### src/rtl/morse_pkg.sv
// Shared Morse digit definitions.
// Holds the sequencer state encoding, the element timing constants and the digit pattern table.
package morse_pkg;

  typedef logic [2:0] state_t;

  localparam state_t IDLE     = 3'd0;
  localparam state_t LOAD     = 3'd1;
  localparam state_t ELEM_ON  = 3'd2;
  localparam state_t ELEM_GAP = 3'd3;
  localparam state_t CHAR_GAP = 3'd4;

  localparam int ELEMS_PER_DIGIT = 5;
  localparam int DOT_UNITS       = 1;
  localparam int DASH_UNITS      = 3;
  localparam int ELEM_GAP_UNITS  = 1;
  localparam int CHAR_GAP_UNITS  = 3;

  // Bit i is element i (bit 0 is sent first); 1 = dash. Listed from digit 9 down to digit 0.
  localparam logic [9:0][4:0] DIGIT_PATTERNS = {
    5'b01111, 5'b00111, 5'b00011, 5'b00001, 5'b00000,
    5'b10000, 5'b11000, 5'b11100, 5'b11110, 5'b11111
  };

  function automatic logic [4:0] digit_pattern(input logic [3:0] d);
    return (d > 4'd9) ? 5'b00000 : DIGIT_PATTERNS[d];
  endfunction

endpackage

### src/rtl/morse_digit_fifo.sv
// Small synchronous FIFO holding queued digit codes.
// DEPTH must be a power of two so the pointers wrap naturally.
module morse_digit_fifo #(
  parameter int DEPTH = 4,
  parameter int WIDTH = 4
) (
  input  logic             clk,
  input  logic             rst,
  input  logic             push,
  input  logic [WIDTH-1:0] push_data,
  input  logic             pop,
  output logic [WIDTH-1:0] head,
  output logic             full,
  output logic             empty
);

  localparam int AW = $clog2(DEPTH);

  logic [WIDTH-1:0] mem [DEPTH];
  logic [AW-1:0]    wr_ptr;
  logic [AW-1:0]    rd_ptr;
  logic [AW:0]      count;
  logic             do_push;
  logic             do_pop;

  assign do_push = push && !full;
  assign do_pop  = pop && !empty;
  assign full    = (count == (AW+1)'(DEPTH));
  assign empty   = (count == '0);
  assign head    = mem[rd_ptr];

  always_ff @(posedge clk) begin
    if (rst) begin
      wr_ptr <= '0;
      rd_ptr <= '0;
      count  <= '0;
    end else begin
      if (do_push) wr_ptr <= wr_ptr + 1'b1;
      if (do_pop)  rd_ptr <= rd_ptr + 1'b1;
      if (do_push && !do_pop)      count <= count + 1'b1;
      else if (!do_push && do_pop) count <= count - 1'b1;
    end
  end

  always_ff @(posedge clk) begin
    if (do_push) mem[wr_ptr] <= push_data;
  end

endmodule

### src/rtl/morse_msg_ctrl.sv
// Morse digit message controller: queues digit codes and keys them out as timed dots and dashes.
// Every state's duration is counted in whole units of UNIT_DIV clock cycles.
module morse_msg_ctrl
  import morse_pkg::*;
#(
  parameter int UNIT_DIV = 12_500_000
) (
  input  logic       clk,
  input  logic       rst,
  input  logic       wr_valid,
  input  logic [3:0] wr_digit,
  output logic       wr_ready,
  output logic       mors,
  output logic       busy,
  output logic       done,
  output logic       err
);

  localparam logic [23:0] UNIT_LAST = 24'(UNIT_DIV - 1);

  state_t      state;
  state_t      next;
  logic [23:0] cyc;
  logic [1:0]  units;
  logic [1:0]  units_last;
  logic [2:0]  idx;
  logic [4:0]  pat;
  logic [3:0]  head;
  logic        full;
  logic        empty;
  logic        pop;
  logic        accept;
  logic        push;
  logic        unit_end;
  logic        state_end;

  assign wr_ready  = !full && !rst;
  assign accept    = wr_valid && wr_ready;
  assign push      = accept && (wr_digit <= 4'd9);
  assign busy      = (state != IDLE);
  assign unit_end  = (cyc == UNIT_LAST);
  assign state_end = unit_end && (units == units_last);

  morse_digit_fifo #(.DEPTH(4), .WIDTH(4)) u_fifo (
    .clk       (clk),
    .rst       (rst),
    .push      (push),
    .push_data (wr_digit),
    .pop       (pop),
    .head      (head),
    .full      (full),
    .empty     (empty)
  );

  always_comb begin
    units_last = 2'(CHAR_GAP_UNITS - 1);
    case (state)
      ELEM_ON:  units_last = pat[idx] ? 2'(DASH_UNITS - 1) : 2'(DOT_UNITS - 1);
      ELEM_GAP: units_last = 2'(ELEM_GAP_UNITS - 1);
      default:  ;
    endcase
  end

  always_comb begin
    next = state;
    pop  = 1'b0;
    case (state)
      IDLE:     if (!empty) next = LOAD;
      LOAD: begin
        pop  = 1'b1;
        next = ELEM_ON;
      end
      ELEM_ON:  if (state_end) next = (idx < 3'(ELEMS_PER_DIGIT - 1)) ? ELEM_GAP : CHAR_GAP;
      ELEM_GAP: if (state_end) next = ELEM_ON;
      CHAR_GAP: if (state_end) next = empty ? IDLE : LOAD;
      default:  next = IDLE;
    endcase
  end

  // mors is driven from the next state so it is high exactly during ELEM_ON cycles.
  always_ff @(posedge clk) begin
    if (rst) begin
      state <= IDLE;
      cyc   <= '0;
      units <= '0;
      idx   <= '0;
      mors  <= 1'b0;
      done  <= 1'b0;
      err   <= 1'b0;
    end else begin
      state <= next;
      mors  <= (next == ELEM_ON);
      done  <= (state == CHAR_GAP) && (next == IDLE);
      err   <= accept && (wr_digit > 4'd9);
      if (next != state || state == IDLE || state == LOAD) begin
        cyc   <= '0;
        units <= '0;
      end else if (unit_end) begin
        cyc   <= '0;
        units <= units + 1'b1;
      end else begin
        cyc <= cyc + 1'b1;
      end
      if (state == LOAD) idx <= '0;
      else if (state == ELEM_GAP && state_end) idx <= idx + 1'b1;
    end
  end

  always_ff @(posedge clk) begin
    if (state == LOAD) pat <= digit_pattern(head);
  end

endmodule

### config.mk
export PLATFORM = ihp-sg13g2
export DESIGN_NAME = morse_msg_ctrl
export DESIGN_NICKNAME = d
export VERILOG_FILES = /design/src/rtl/morse_pkg.sv /design/src/rtl/morse_digit_fifo.sv /design/src/rtl/morse_msg_ctrl.sv
export SDC_FILE = /design/constraint.sdc
export NUM_CORES = 1
export LEC_CHECK = 0
export BUFFER_PORTS_ARGS = -buffer_cell sg13g2_buf_2
export CAP_MARGIN = 20
export CORE_ASPECT_RATIO = 1.75
export CORE_MARGIN = 18
export CORE_UTILIZATION = 31
export CTS_CLUSTER_DIAMETER = 100
export DETAILED_ROUTE_END_ITERATION = 6
export GPL_TIMING_DRIVEN = 0
export PLACE_DENSITY = 0.51
export SLEW_MARGIN = 10
export SYNTH_ARGS = -nofsm -noshare
export SYNTH_HDL_FRONTEND = slang
export SYNTH_SLANG_ARGS = --single-unit
### constraint.sdc
create_clock -name clk -period 1.92 [get_ports clk]
set_input_delay 0.384 -clock clk [delete_from_list [all_inputs] [get_ports clk]]
set_output_delay 0.384 -clock clk [all_outputs]
set_load 0.05 [all_outputs]
* Word-level counts from Yosys, hierarchy flattened
Memories as Yosys holds them, arrays and structs flattened. A register that Yosys moved wholly into a read port is not among the register bits. Cells that the tools add are included.
Storage, ports and cells: register bits after elaboration 42, bits in writable memories 16, ROM bits 80, bits of input ports 7, output and inout port bits 5, memories 2
Cells by class: add/sub/neg operators 7, order comparisons 5, equal/unequal tests 9, muxes and demuxes 18, reduce and logical (&&, ||, !) cells 26
Memories:
- (name not given) | depth 16, bits a word 5, rd ports 1, clocked after Yosys merged registers in 1, write ports 0, line morse_pkg.sv:26 | return (d > 4'd9) ? 5'b00000 : DIGIT_PATTERNS[d];
- u_fifo.mem | depth 4, bits a word 4, rd ports 1, clocked after Yosys merged registers in 1, write ports 1, line morse_digit_fifo.sv:19 | logic [WIDTH-1:0] mem [DEPTH];
Operators by type and width (count):
- 24-bit by 1-bit adder with 24-bit output, second input constant | 1
- 24-bit == test, second input constant | 1
- 3-bit two-way mux | 7
- 3-bit one-hot mux with 5 select lines | 1
- 1-bit logical AND | 11
- 3-bit by 2-bit == test with 1-bit output, second input constant | 3
- 3-bit zero test | 3
- 4-bit > comparator, second input constant | 2
- 2-bit by 1-bit adder with 2-bit output, second input constant | 3
- 3-bit by 1-bit adder with 3-bit output, second input constant | 2
- 3-bit == test, second input constant | 2
- 2-bit two-way mux | 3
- 1-bit zero test | 5
- 1-bit two-way mux | 5
- 4-bit less-or-equal comparator, second input constant | 1
- 3-bit by 4-bit < comparator with 1-bit output, second input constant | 1
- 2-bit one-hot mux with 2 select lines | 1
- 2-bit OR reduction | 2
- 1-bit binary-select mux with 3-bit select | 1
- 3-bit by 1-bit == test with 1-bit output, second input constant | 1
- 3-bit < comparator, second input constant | 1
- 3-bit != test | 1
- 3-bit nonzero test | 1
- 3-bit OR reduction | 1
- 4 further kinds | 5

* Longest topological paths before layout
Gate-level depths: netlist of the first run.
depth after elaboration 12, depth in mapped cells 9, mapped depth without buffers 6

* Modules after synthesis
Synthesis of the first run repeated with hierarchy kept, for this count alone.
Unflattened totals: cell total of the unflattened synthesis 337, area total of the unflattened synthesis 6152.6 sq um
By module, submodules not included:
- morse_msg_ctrl | times used 1, cells each 242, area each 3993.4 sq um, seq. area each 1959.6 sq um
- morse_digit_fifo | times used 1, cells each 95, area each 2159.1 sq um, seq. area each 1224.7 sq um

* Worst setup path after synthesis of the first run
No wires, ideal clock.
path type input port to flip-flop, start point input rst, end point memory u_fifo.mem[0][0], setup time 0.122 ns, data arrival time 1.716 ns, path slack 0.082 ns, stages 5, path buffers 1, cell sequence buf_1 a21oi_1 nand3_1 nor3_1 mux2_1
Between the ends: word-level cells in the longest chain between the ends 7
Ends and longest elaborated chain:
- start: declaration | line morse_msg_ctrl.sv:9 | input logic rst,
- 1-bit zero test | line morse_msg_ctrl.sv:37 | assign wr_ready = !full && !rst;
- 1-bit logical AND | line morse_msg_ctrl.sv:37
- named net wr_ready | line morse_msg_ctrl.sv:12 | output logic wr_ready,
- 1-bit logical AND | line morse_msg_ctrl.sv:38 | assign accept = wr_valid && wr_ready;
- 1-bit logical AND | line morse_msg_ctrl.sv:39 | assign push = accept && (wr_digit <= 4'd9);
- 1-bit logical AND | line morse_digit_fifo.sv:26 | assign do_push = push && !full;
- 1-bit two-way mux | line morse_digit_fifo.sv:46 | if (do_push) mem[wr_ptr] <= push_data;
- 1-bit two-way mux (implied by the code) | line morse_digit_fifo.sv:46
- end: declaration | line morse_digit_fifo.sv:19
The timed path passes the listed nets, and every way through them passes these cells.

* Worst setup path after layout of the first run
start point register state[1], end point register cyc[23]
Between the ends: word-level cells in the longest chain between the ends 10
Ends and longest elaborated chain:
- start: declaration | line morse_msg_ctrl.sv:21 | state_t state;
- start signal: assignment | line morse_msg_ctrl.sv:91 | state <= next;
- 3-bit by 2-bit == test with 1-bit output | line morse_msg_ctrl.sv:57, morse_msg_ctrl.sv:67
- 2-bit one-hot mux with 2 select lines | line morse_msg_ctrl.sv:57 | case (state)
- 2-bit == test | line morse_msg_ctrl.sv:42 | assign state_end = unit_end && (units == units_last);
- 1-bit logical AND | line morse_msg_ctrl.sv:42
- 3-bit two-way mux (on tied branches) | line morse_msg_ctrl.sv:75, morse_msg_ctrl.sv:73, morse_msg_ctrl.sv:74
- 3-bit one-hot mux with 5 select lines | line morse_msg_ctrl.sv:67 | case (state)
- 3-bit != test | line morse_msg_ctrl.sv:95 | if (next != state || state == IDLE || state == LOAD) begin
- 1-bit logical OR | line morse_msg_ctrl.sv:95
- 1-bit logical OR * | line morse_msg_ctrl.sv:95
- 3-bit OR reduction (no source line) *
- end signal: assignment | line morse_msg_ctrl.sv:102 | cyc <= cyc + 1'b1;
- end: declaration | line morse_msg_ctrl.sv:23 | logic [23:0] cyc;
Every way passes the cells marked *; elsewhere a longest branch is shown, timed or not. A chain may end at the register's enable or synchronous reset.

==> results of run 1 <==
worst max-delay path by stage:
stage	startpoint	endpoint	slack [ns]
floorplan	rst	u_fifo.mem[0][0]	0.08
global route	cyc[10]	cyc[23]	0.04
global placement	rst	u_fifo.mem[0][0]	0.13
finish	state[1]	cyc[23]	0.20
CTS	cyc[8]	cyc[23]	0.13
detailed placement	rst	u_fifo.mem[0][0]	0.05
final cells by class:
type                            instances  share of cell area
Clock buffer                           17              0.0999
Timing Repair Buffer                   22              0.0239
Tie cell                               65              0.0629
Inverter                               13             0.00943
Sequential cell                        65               0.425
Multi-Input combinational cell        234               0.358
Clock inverter                         15              0.0109
Buffer                                 10              0.0104
repair_timing:
item / CTS / global route
gates resized for setup: 0 / 0
setup buffers: 0 / 3
setup endpoints to repair: 0 / 2
kinds of logic (layout without fill, tap and decap cells):
| group | after synthesis | in the layout | share of synthesized area |
|---|---|---|---|
| mux | 24 | 24 | 0.0888 |
| xor+xnor | 32 | 32 | 0.0771 |
| buf+inv | 23 | 77 | 0.0247 |
| simple gates | 145 | 145 | 0.227 |
| flops | 65 | 65 | 0.528 |
| compound gates | 33 | 33 | 0.0527 |
| other cells | 1 | 65 | 0.00120 |
stage by stage:
stage | area [µm²] | utilization | hold slack (ns) | power, mW | cells
6_report | 7500 | 0.393 | 0.251 | 4.06 | 441
5_1_grt | 7500 | 0.393 | 0.251 | 4.21 | 441
4_1_cts | 7480 | 0.392 | 0.239 | 4.11 | 438
3_5_place_dp | 6650 | 0.348 | 0.311 | 2.29 | 406
3_3_place_gp | 6580 | 0.345 | 0.308 | 2.28 | 397
2_1_floorplan | 6490 | - | 0.292 | 2.23 | 387
metal layers:
layer	wire [µm]	share of wire	global-route usage	vias up
Metal1	-	-	-	1359
Metal2	6360	0.64	0.138	1094
Metal3	3470	0.35	0.0619	15
Metal4	66	0.0067	0	0
Metal5	0	0	0	-
state kept, by name, summed over array words and instances, names as in the netlist, 2 cells and up, named ones only:
signal / count
idx: 3
u_fifo.wr_ptr: 2
u_fifo.mem: 16
pat: 5
u_fifo.rd_ptr: 2
cyc: 24
u_fifo.count: 3
units: 2
state: 3
placed cells by master, fill, tap and decap left out, types with 2 or more instances in the layout:
cell / count
dfrbpq_1: 65
tiehi: 65
nor2_1: 43
inv_1: 28
mux2_1: 19
buf_1: 18
xor2_1: 18
buf_16: 16
nand3_1: 15
nand2_1: 15
buf_2: 14
a21oi_1: 14
nand4_1: 14
xnor2_1: 14
o21ai_1: 12
nor3_1: 9
nor4_1: 8
or2_1: 6
nand2b_1: 5
mux4_1: 5
and4_1: 5
and2_1: 5
a22oi_1: 5
and3_1: 4
nand3b_1: 4
nor2b_1: 3
or4_1: 3
nor4_2: 2
worst max-delay path, stage by stage (launching register included):
cell	delay, ns
dfrbpq_1	0.17
buf_2	0.07
buf_1	0.17
inv_1	0.10
nor2_1	0.08
buf_1	0.17
a21oi_1	0.06
or2_1	0.16
or2_1	0.12
buf_1	0.10
buf_2	0.11
buf_1	0.17
nor2_1	0.09
where the power goes:
group	internal [mW]	total (mW)	switching (mW)
registers	1.99	2.03	0.0401
clock network	1.27	1.79	0.522
logic	0.117	0.244	0.127
==> impl_metrics.toml, run 1 <==
[grt]
grt_antenna_before_repair = 0
gr-total-overflow = 0
grt_pass1_vias = 2520
track_usage = 0.0479
grt_max_degree = 17
grt_pass1_wl_um = 16100

[placement]
dpl_worst_slack_ns = 0.0455
portBuffers = 10
hpwl_um = 7420
gp_congestion = 0.460

[routing]
wl_um = 9890
routed_via_density = 5.60
drc = 0
wl_per_cell_um = 22.4
drt-initial-drc-count = 78
first_pass_iters = 4
dr_total_vias = 2468
ant_nets = 0

[setup_path]
endpoint_kind = "flip-flop"
reg2reg_depth = 12
r2r_slack_ns = 0.20
start_kind = "flip-flop"
crit_arrival_ns = 1.88
r2r_end = "cyc[23]"
crit_type = "flip-flop to flip-flop"
timing.rr.start = "state[1]"
critPathMaxFanout = 8
critPathRequiredTime_ns = 2.08

[hold_path]
min-delay-start = "wr_valid"
hold_depth = 3
holdCritPathClass = "primary input to flip-flop"
worstHoldEndpoint = "err"

[clock_tree]
numCtsBuffers = 17
cts_buffer_depth = 2
clkTransAtPathRegs_ns = 0.03
clockRootBuffer = "buf_8"
cts_tree = "done"
htreeDepth = 4
cts_sinks = 65
hold_buffers = 0
clkLatencyLatePin_ns = 0.30

[floorplan]
ios = 12
die_y_um = 220
coreArea_um2 = 19100
row_count = 48
taps = 0
fp.dieW_um = 141
die_area_um2 = 31200
initial_core_util = 0.316

[sta]
fin_skew_ns = 0.00814
drv_fanout = 1
setup_slack_ns = 0.205
finalCritPeriodShare = 0.893
finalCriticalPeriod_ns = 1.72
maxSlewHeadroom = 0.825
setup_viol = 0
fin_tns_setup_ns = 0
timing.fmax_ghz = 0.583
worst_pin_slew_ns = 0.439
hold_viol_final = 0
grt_setup_unrepaired = "no"
finalMaxSlewViolations = 0

[logic_synthesis]
synthFlopType = "dfrbpq_1"
synth_top_area_cell = "dfrbpq_1"
synthTopCellsByCount = "65 x dfrbpq_1, 43 x nor2_1, 19 x mux2_1"
synth_cell_types = 33
avgSynthCellArea_um2 = 18.7
synth_seq_cells = 65
synthMostInstantiatedCell = "dfrbpq_1"
syn_area_um2 = 6030
seq_area_frac_synth = 0.528
netlist_top_cells_area = "dfrbpq_1 53%, mux2_1 5.7%, nor2_1 5.2%"
synth_top_cell_area_share = 0.528
syn-instance-count = 323
yosysWarnings = 1

[final_layout]
fill_cells = 1203
multi_input_area_um2 = 2690
area_delta_synth_final_pct = 24.5
fin_nets = 435
drive_gt1_frac = 0.0816
diodes = 0
seqCellArea_um2 = 3180

[outcome]
status = "complete, but fails checks"
violations = "max-fanout violations"

[power_and_ir_drop]
power_density_nw_per_um2 = 542
irDropWorstVdd_v = 0.00625
p_leak_nw = 756

[run]
maxCapViolations = 0
No activity file was read; power rests on OpenSTA's default activity.
==> run 2: changes to the inputs <==
CELL_PAD_IN_SITES_DETAIL_PLACEMENT = 1   (was not set)
CELL_PAD_IN_SITES_GLOBAL_PLACEMENT = 1   (was not set)
PLACE_DENSITY = 0.58   (was 0.51)
clock period = 1.8 ns   (was 1.92 ns; I/O delays follow)
==> run 2 against run 1 <==
The run still ends with max-fanout violations unresolved; routed wire length grew 6.5%; via count grew 0.28%; critical path depth shrank 4; highest routed layer unchanged.
==> impl_metrics.toml, run 2 (synthesis gave the netlist of run 1 again) <==
[power_and_ir_drop]
power_density_nw_per_um2 = 577
p_leak_nw = 722
power.switching_mw = 0.737
pwr-share-comb = 0.061
seqPwrFrac = 0.499
p_clk_frac = 0.440
internal-power_mw = 3.60
netSwitchingFraction = 0.170
power.total_mw = 4.34
irDropWorstVdd_v = 0.0395

[setup_path]
crit_arrival_ns = 1.77
path_buf_inv = 2
critPathRequiredTime_ns = 1.97
crit_type = "flip-flop to flip-flop"
cpLargestDelayFamily = "simple AND/OR/NAND/NOR gates"
start_kind = "flip-flop"
crit_chain = "buf_1 -> buf_1 -> nand2b_1 -> nand2b_1 -> nor2_1 -> xnor2_1 -> xnor2_1 -> nor2_1"
critPathMaxFanout = 8
crit_slowest_cell = "nand2b_1"
slowest_delay_ns = 0.28
endpoint_kind = "flip-flop"

[sta]
grt_setup_unrepaired = "no"
worst_pin_slew_ns = 0.439
setup_viol = 0
hold_viol_final = 0
finalCriticalPeriod_ns = 1.60
finalMaxSlewViolations = 0
fin_skew_ns = 0.00930
finalCritPeriodShare = 0.887
maxSlewHeadroom = 0.825
setup_slack_ns = 0.203
drv_fanout = 1
holdWs_ns = 0.207
timing.fmax_ghz = 0.626

[routing]
dr_total_vias = 2475
wl_um = 10500
metal4_length_um = 106
ant_nets = 0
wl_per_cell_um = 23.9
top_layer = "Metal4"
drt-metal2-wl_um = 6920
drc = 0
first_pass_iters = 4
wl_metal3_um = 3510
drt-initial-drc-count = 106
routed_via_density = 5.61

[clock_tree]
cts_tree = "done"
clkTransAtPathRegs_ns = 0.03
numCtsBuffers = 17
htreeDepth = 4
clkLatencyLatePin_ns = 0.30
cts_sinks = 65
cts_buffer_depth = 2
clockRootBuffer = "buf_8"
hold_buffers = 0

[final_layout]
stdcell_count = 441
fin_nets = 435
area_delta_synth_final_pct = 24.8
fill_cells = 1316
seqCellArea_um2 = 3180
diodes = 0
largest_register_ffs = 24
top_register = "cyc"
fin_area_um2 = 7520
multi_input_area_um2 = 2690
drive_gt1_frac = 0.0930
final_cell_mix = "65 x dfrbpq_1, 65 x tiehi, 43 x nor2_1"
reg_top3 = "cyc x24, u_fifo.mem x16, pat x5"

[grt]
grt_antenna_before_repair = 0
grt_pass1_vias = 2645
gr-total-overflow = 0
track_usage = 0.0509
grt_max_degree = 17
grt_pass1_wl_um = 17100

[run]
maxCapViolations = 0

[placement]
gp_congestion = 0.457
dp_cells = 406
dpl_worst_slack_ns = -0.0352
hpwl_um = 8140
portBuffers = 10
place_area_um2 = 6650

[outcome]
violations = "max-fanout violations"
status = "complete, but fails checks"

[floorplan]
coreArea_um2 = 19100
row_count = 48
die_y_um = 220
fp.dieW_um = 141
ios = 12
taps = 0
initial_core_util = 0.316
die_area_um2 = 31200

[hold_path]
holdCritPathClass = "primary input to flip-flop"
run 2: changes by cell type in the layout (fill, tap and decap cells not counted):
cell and change:
a21oi_1 -1, a21oi_2 +1, buf_1 -4, buf_2 +3
buf_4 +1
run 2: final timing paths:
| path | slack [ns] | end | cells after the start | start |
|---|---|---|---|---|
| setup / recovery | 0.20 | u_fifo.count[0] | 8 | state[0] |
| hold / removal | 0.21 | u_fifo.count[2] | 2 | rst |
| setup reg to reg | 0.20 | u_fifo.count[0] | 8 | state[0] |
| hold reg to reg | 0.31 | u_fifo.mem[2][2] | 1 | u_fifo.mem[2][2] |
run 2: power by group through the flow:
stage          combinational (mW)  sequential (mW)  clock (mW)
6_report                    0.264             2.17        1.91
5_1_grt                     0.300             2.18        2.02
4_1_cts                     0.267             2.17        1.95
3_5_place_dp                0.264             2.18           0
3_3_place_gp                0.257             2.18           0
2_1_floorplan               0.205             2.17           0
run 2: worst register-to-register path: stages (launching register included):
cell	delay [ns]
dfrbpq_1	0.17
buf_1	0.08
buf_1	0.18
nand2b_1	0.23
nand2b_1	0.28
nor2_1	0.22
xnor2_1	0.15
xnor2_1	0.11
nor2_1	0.05
run 2: timing repair:
| action | CTS | global route |
|---|---|---|
| hold endpoints to repair | 0 | 0 |
| gates resized for setup | 1 | 2 |
| setup buffers | 0 | 3 |
| pin swaps | 0 | 2 |
| endpoints found under the setup margin | 6 | 16 |
run 2: through the flow:
stage | util | setup TNS [ns]
2_1_floorplan | - | 0
3_3_place_gp | 0.345 | 0
3_5_place_dp | 0.349 | -0.135
4_1_cts | 0.392 | 0
5_1_grt | 0.394 | 0
6_report | 0.394 | 0
run 2: cell type report:
class / count / share of cell area
buffer: 10 / 0.0104
clock buffer: 17 / 0.0997
clock inverter: 15 / 0.0109
inverter: 13 / 0.00941
multi-input combinational: 234 / 0.358
sequential: 65 / 0.424
tie: 65 / 0.0627
timing repair buffer: 22 / 0.0256
run 2: metal layers:
| metal | GRT usage | up-vias |
|---|---|---|
| Metal3 | 0.0640 | 18 |
| Metal5 | 0 | - |
| Metal2 | 0.148 | 1095 |
| Metal4 | 0.00118 | 0 |
| Metal1 | - | 1362 |
==> run 3: changes to the inputs <==
CORE_UTILIZATION = 35   (was 31)
CTS_CLUSTER_DIAMETER = 40   (was 100)
PLACE_DENSITY = 0.63   (was 0.58)
==> run 3 against run 2 <==
The run still ends with max-fanout violations unresolved; cell count is 0.68% lower; largest cell class unchanged; via count is 0.12% higher; sequential cell count stayed put; clock skew is 0.0025 ns lower; sequential power hardly changed; setup slack worse by 0.022 ns; worst hold slack better by 0.017 ns; global-route usage is 0.48 points higher.
==> impl_metrics.toml, run 3 (synthesis gave the netlist of run 1 again) <==
[sta]
fin_tns_setup_ns = 0
drv_fanout = 1
holdWs_ns = 0.224
setup_slack_ns = 0.181
finalMaxSlewViolations = 0
grt_setup_unrepaired = "no"
worst_pin_slew_ns = 0.494
setup_viol = 0
timing.fmax_ghz = 0.617
hold_viol_final = 0
finalCritPeriodShare = 0.900
finalCriticalPeriod_ns = 1.62
fin_skew_ns = 0.00683
maxSlewHeadroom = 0.803

[clock_tree]
cts_sinks = 65
cts_tree = "done"
htreeDepth = 4
cts_buffer_depth = 2
numCtsBuffers = 17
clkLatencyLatePin_ns = 0.30
clkTransAtPathRegs_ns = 0.03
clockRootBuffer = "buf_8"

[grt]
grt_pass1_vias = 2668
grt_max_degree = 17
gr-total-overflow = 0
track_usage = 0.0557
grt_pass1_wl_um = 17200
grt_antenna_before_repair = 0

[setup_path]
start_kind = "flip-flop"
crit_arrival_ns = 1.76
slowest_delay_ns = 0.39
crit_chain = "buf_1 -> buf_1 -> nand2b_1 -> nor2_1 -> nor2_1 -> and4_1 -> nor4_1"
crit_type = "flip-flop to flip-flop"
critPathRequiredTime_ns = 1.94
critPathMaxFanout = 8
endpoint_kind = "flip-flop"
crit_slowest_cell = "nor2_1"

[final_layout]
final_cell_mix = "65 x dfrbpq_1, 65 x tiehi, 43 x nor2_1"
fin_nets = 432
utilization = 0.445
top_register = "cyc"
reg_top3 = "cyc x24, u_fifo.mem x16, pat x5"
largest_register_ffs = 24
drive_gt1_frac = 0.0913
diodes = 0
area_delta_synth_final_pct = 24.3
stdcell_count = 438
fill_cells = 1130

[routing]
routed_via_density = 5.66
drt-initial-drc-count = 94
ant_nets = 0
wl_per_cell_um = 24.2
first_pass_iters = 4
drc = 0
wl_um = 10600
dr_total_vias = 2478

[power_and_ir_drop]
p_leak_nw = 583
power_density_nw_per_um2 = 579
irDropWorstVdd_v = 0.00297

[floorplan]
taps = 0
die_area_um2 = 28300
ios = 12
die_y_um = 210
fp.dieW_um = 135
row_count = 45
coreArea_um2 = 16800
initial_core_util = 0.358

[run]
maxCapViolations = 0

[outcome]
status = "complete, but fails checks"
violations = "max-fanout violations"

[hold_path]
holdCritPathClass = "primary input to flip-flop"

[placement]
gp_congestion = 0.463
dp_cells = 406
portBuffers = 10
dpl_worst_slack_ns = -0.0317
hpwl_um = 8130
-- run 3: repair_timing --
| action | CTS | global route |
|---|---|---|
| resized for setup | 0 | 4 |
| setup endpoints to repair | 0 | 16 |
| hold buffers | 0 | 0 |
| setup buffers | 0 | 0 |
-- run 3: final cells by class --
cell class,instances,area [µm²],area share
tie,65,472,0.0630
buffer,10,78.0,0.0104
clock buffer,17,749,0.100
timing repair buffer,19,163,0.0218
clock inverter,15,81.6,0.0109
sequential,65,3180,0.425
multi-input combinational,234,2690,0.359
inverter,13,70.8,0.00945
-- run 3: worst paths after layout --
kind                     from          endpoint  slack, ns  depth (start not counted)
min reg2reg  u_fifo.mem[1][0]  u_fifo.mem[1][0]       0.31                          1
max reg2reg          state[0]   u_fifo.count[2]       0.18                          7
min                       rst   u_fifo.count[2]       0.22                          2
max                  state[0]   u_fifo.count[2]       0.18                          7
-- run 3: critical path, delay by kind of cell, from the launching register on --
| kind | cells | cell delay [ns] |
|---|---|---|
| simple gates | 5 | 1.04 |
| buf+inv | 2 | 0.26 |
| flops | 1 | 0.17 |
-- run 3: layer usage --
metal   GRT usage  wire length (µm)  part of all wire  up-vias
Metal2      0.165              7040              0.66     1091
Metal4    0.00143               263             0.025        0
Metal3     0.0661              3310              0.31       37
Metal1          -                 -                 -     1350
Metal5          0                 0                 0        -
-- run 3: report_power, final --
group	internal, mW	total [mW]	switching [mW]
combinational	0.125	0.267	0.141
sequential	2.12	2.16	0.0433
clock	1.35	1.90	0.550
total	3.60	4.33	0.734
-- run 3: metrics by stage --
stage	power (mW)	cell area, µm²
after floorplan	2.37	6500
after global placement	2.44	6590
after detailed placement	2.45	6650
after CTS	4.38	7480
after global routing	4.49	7490
final	4.33	7490
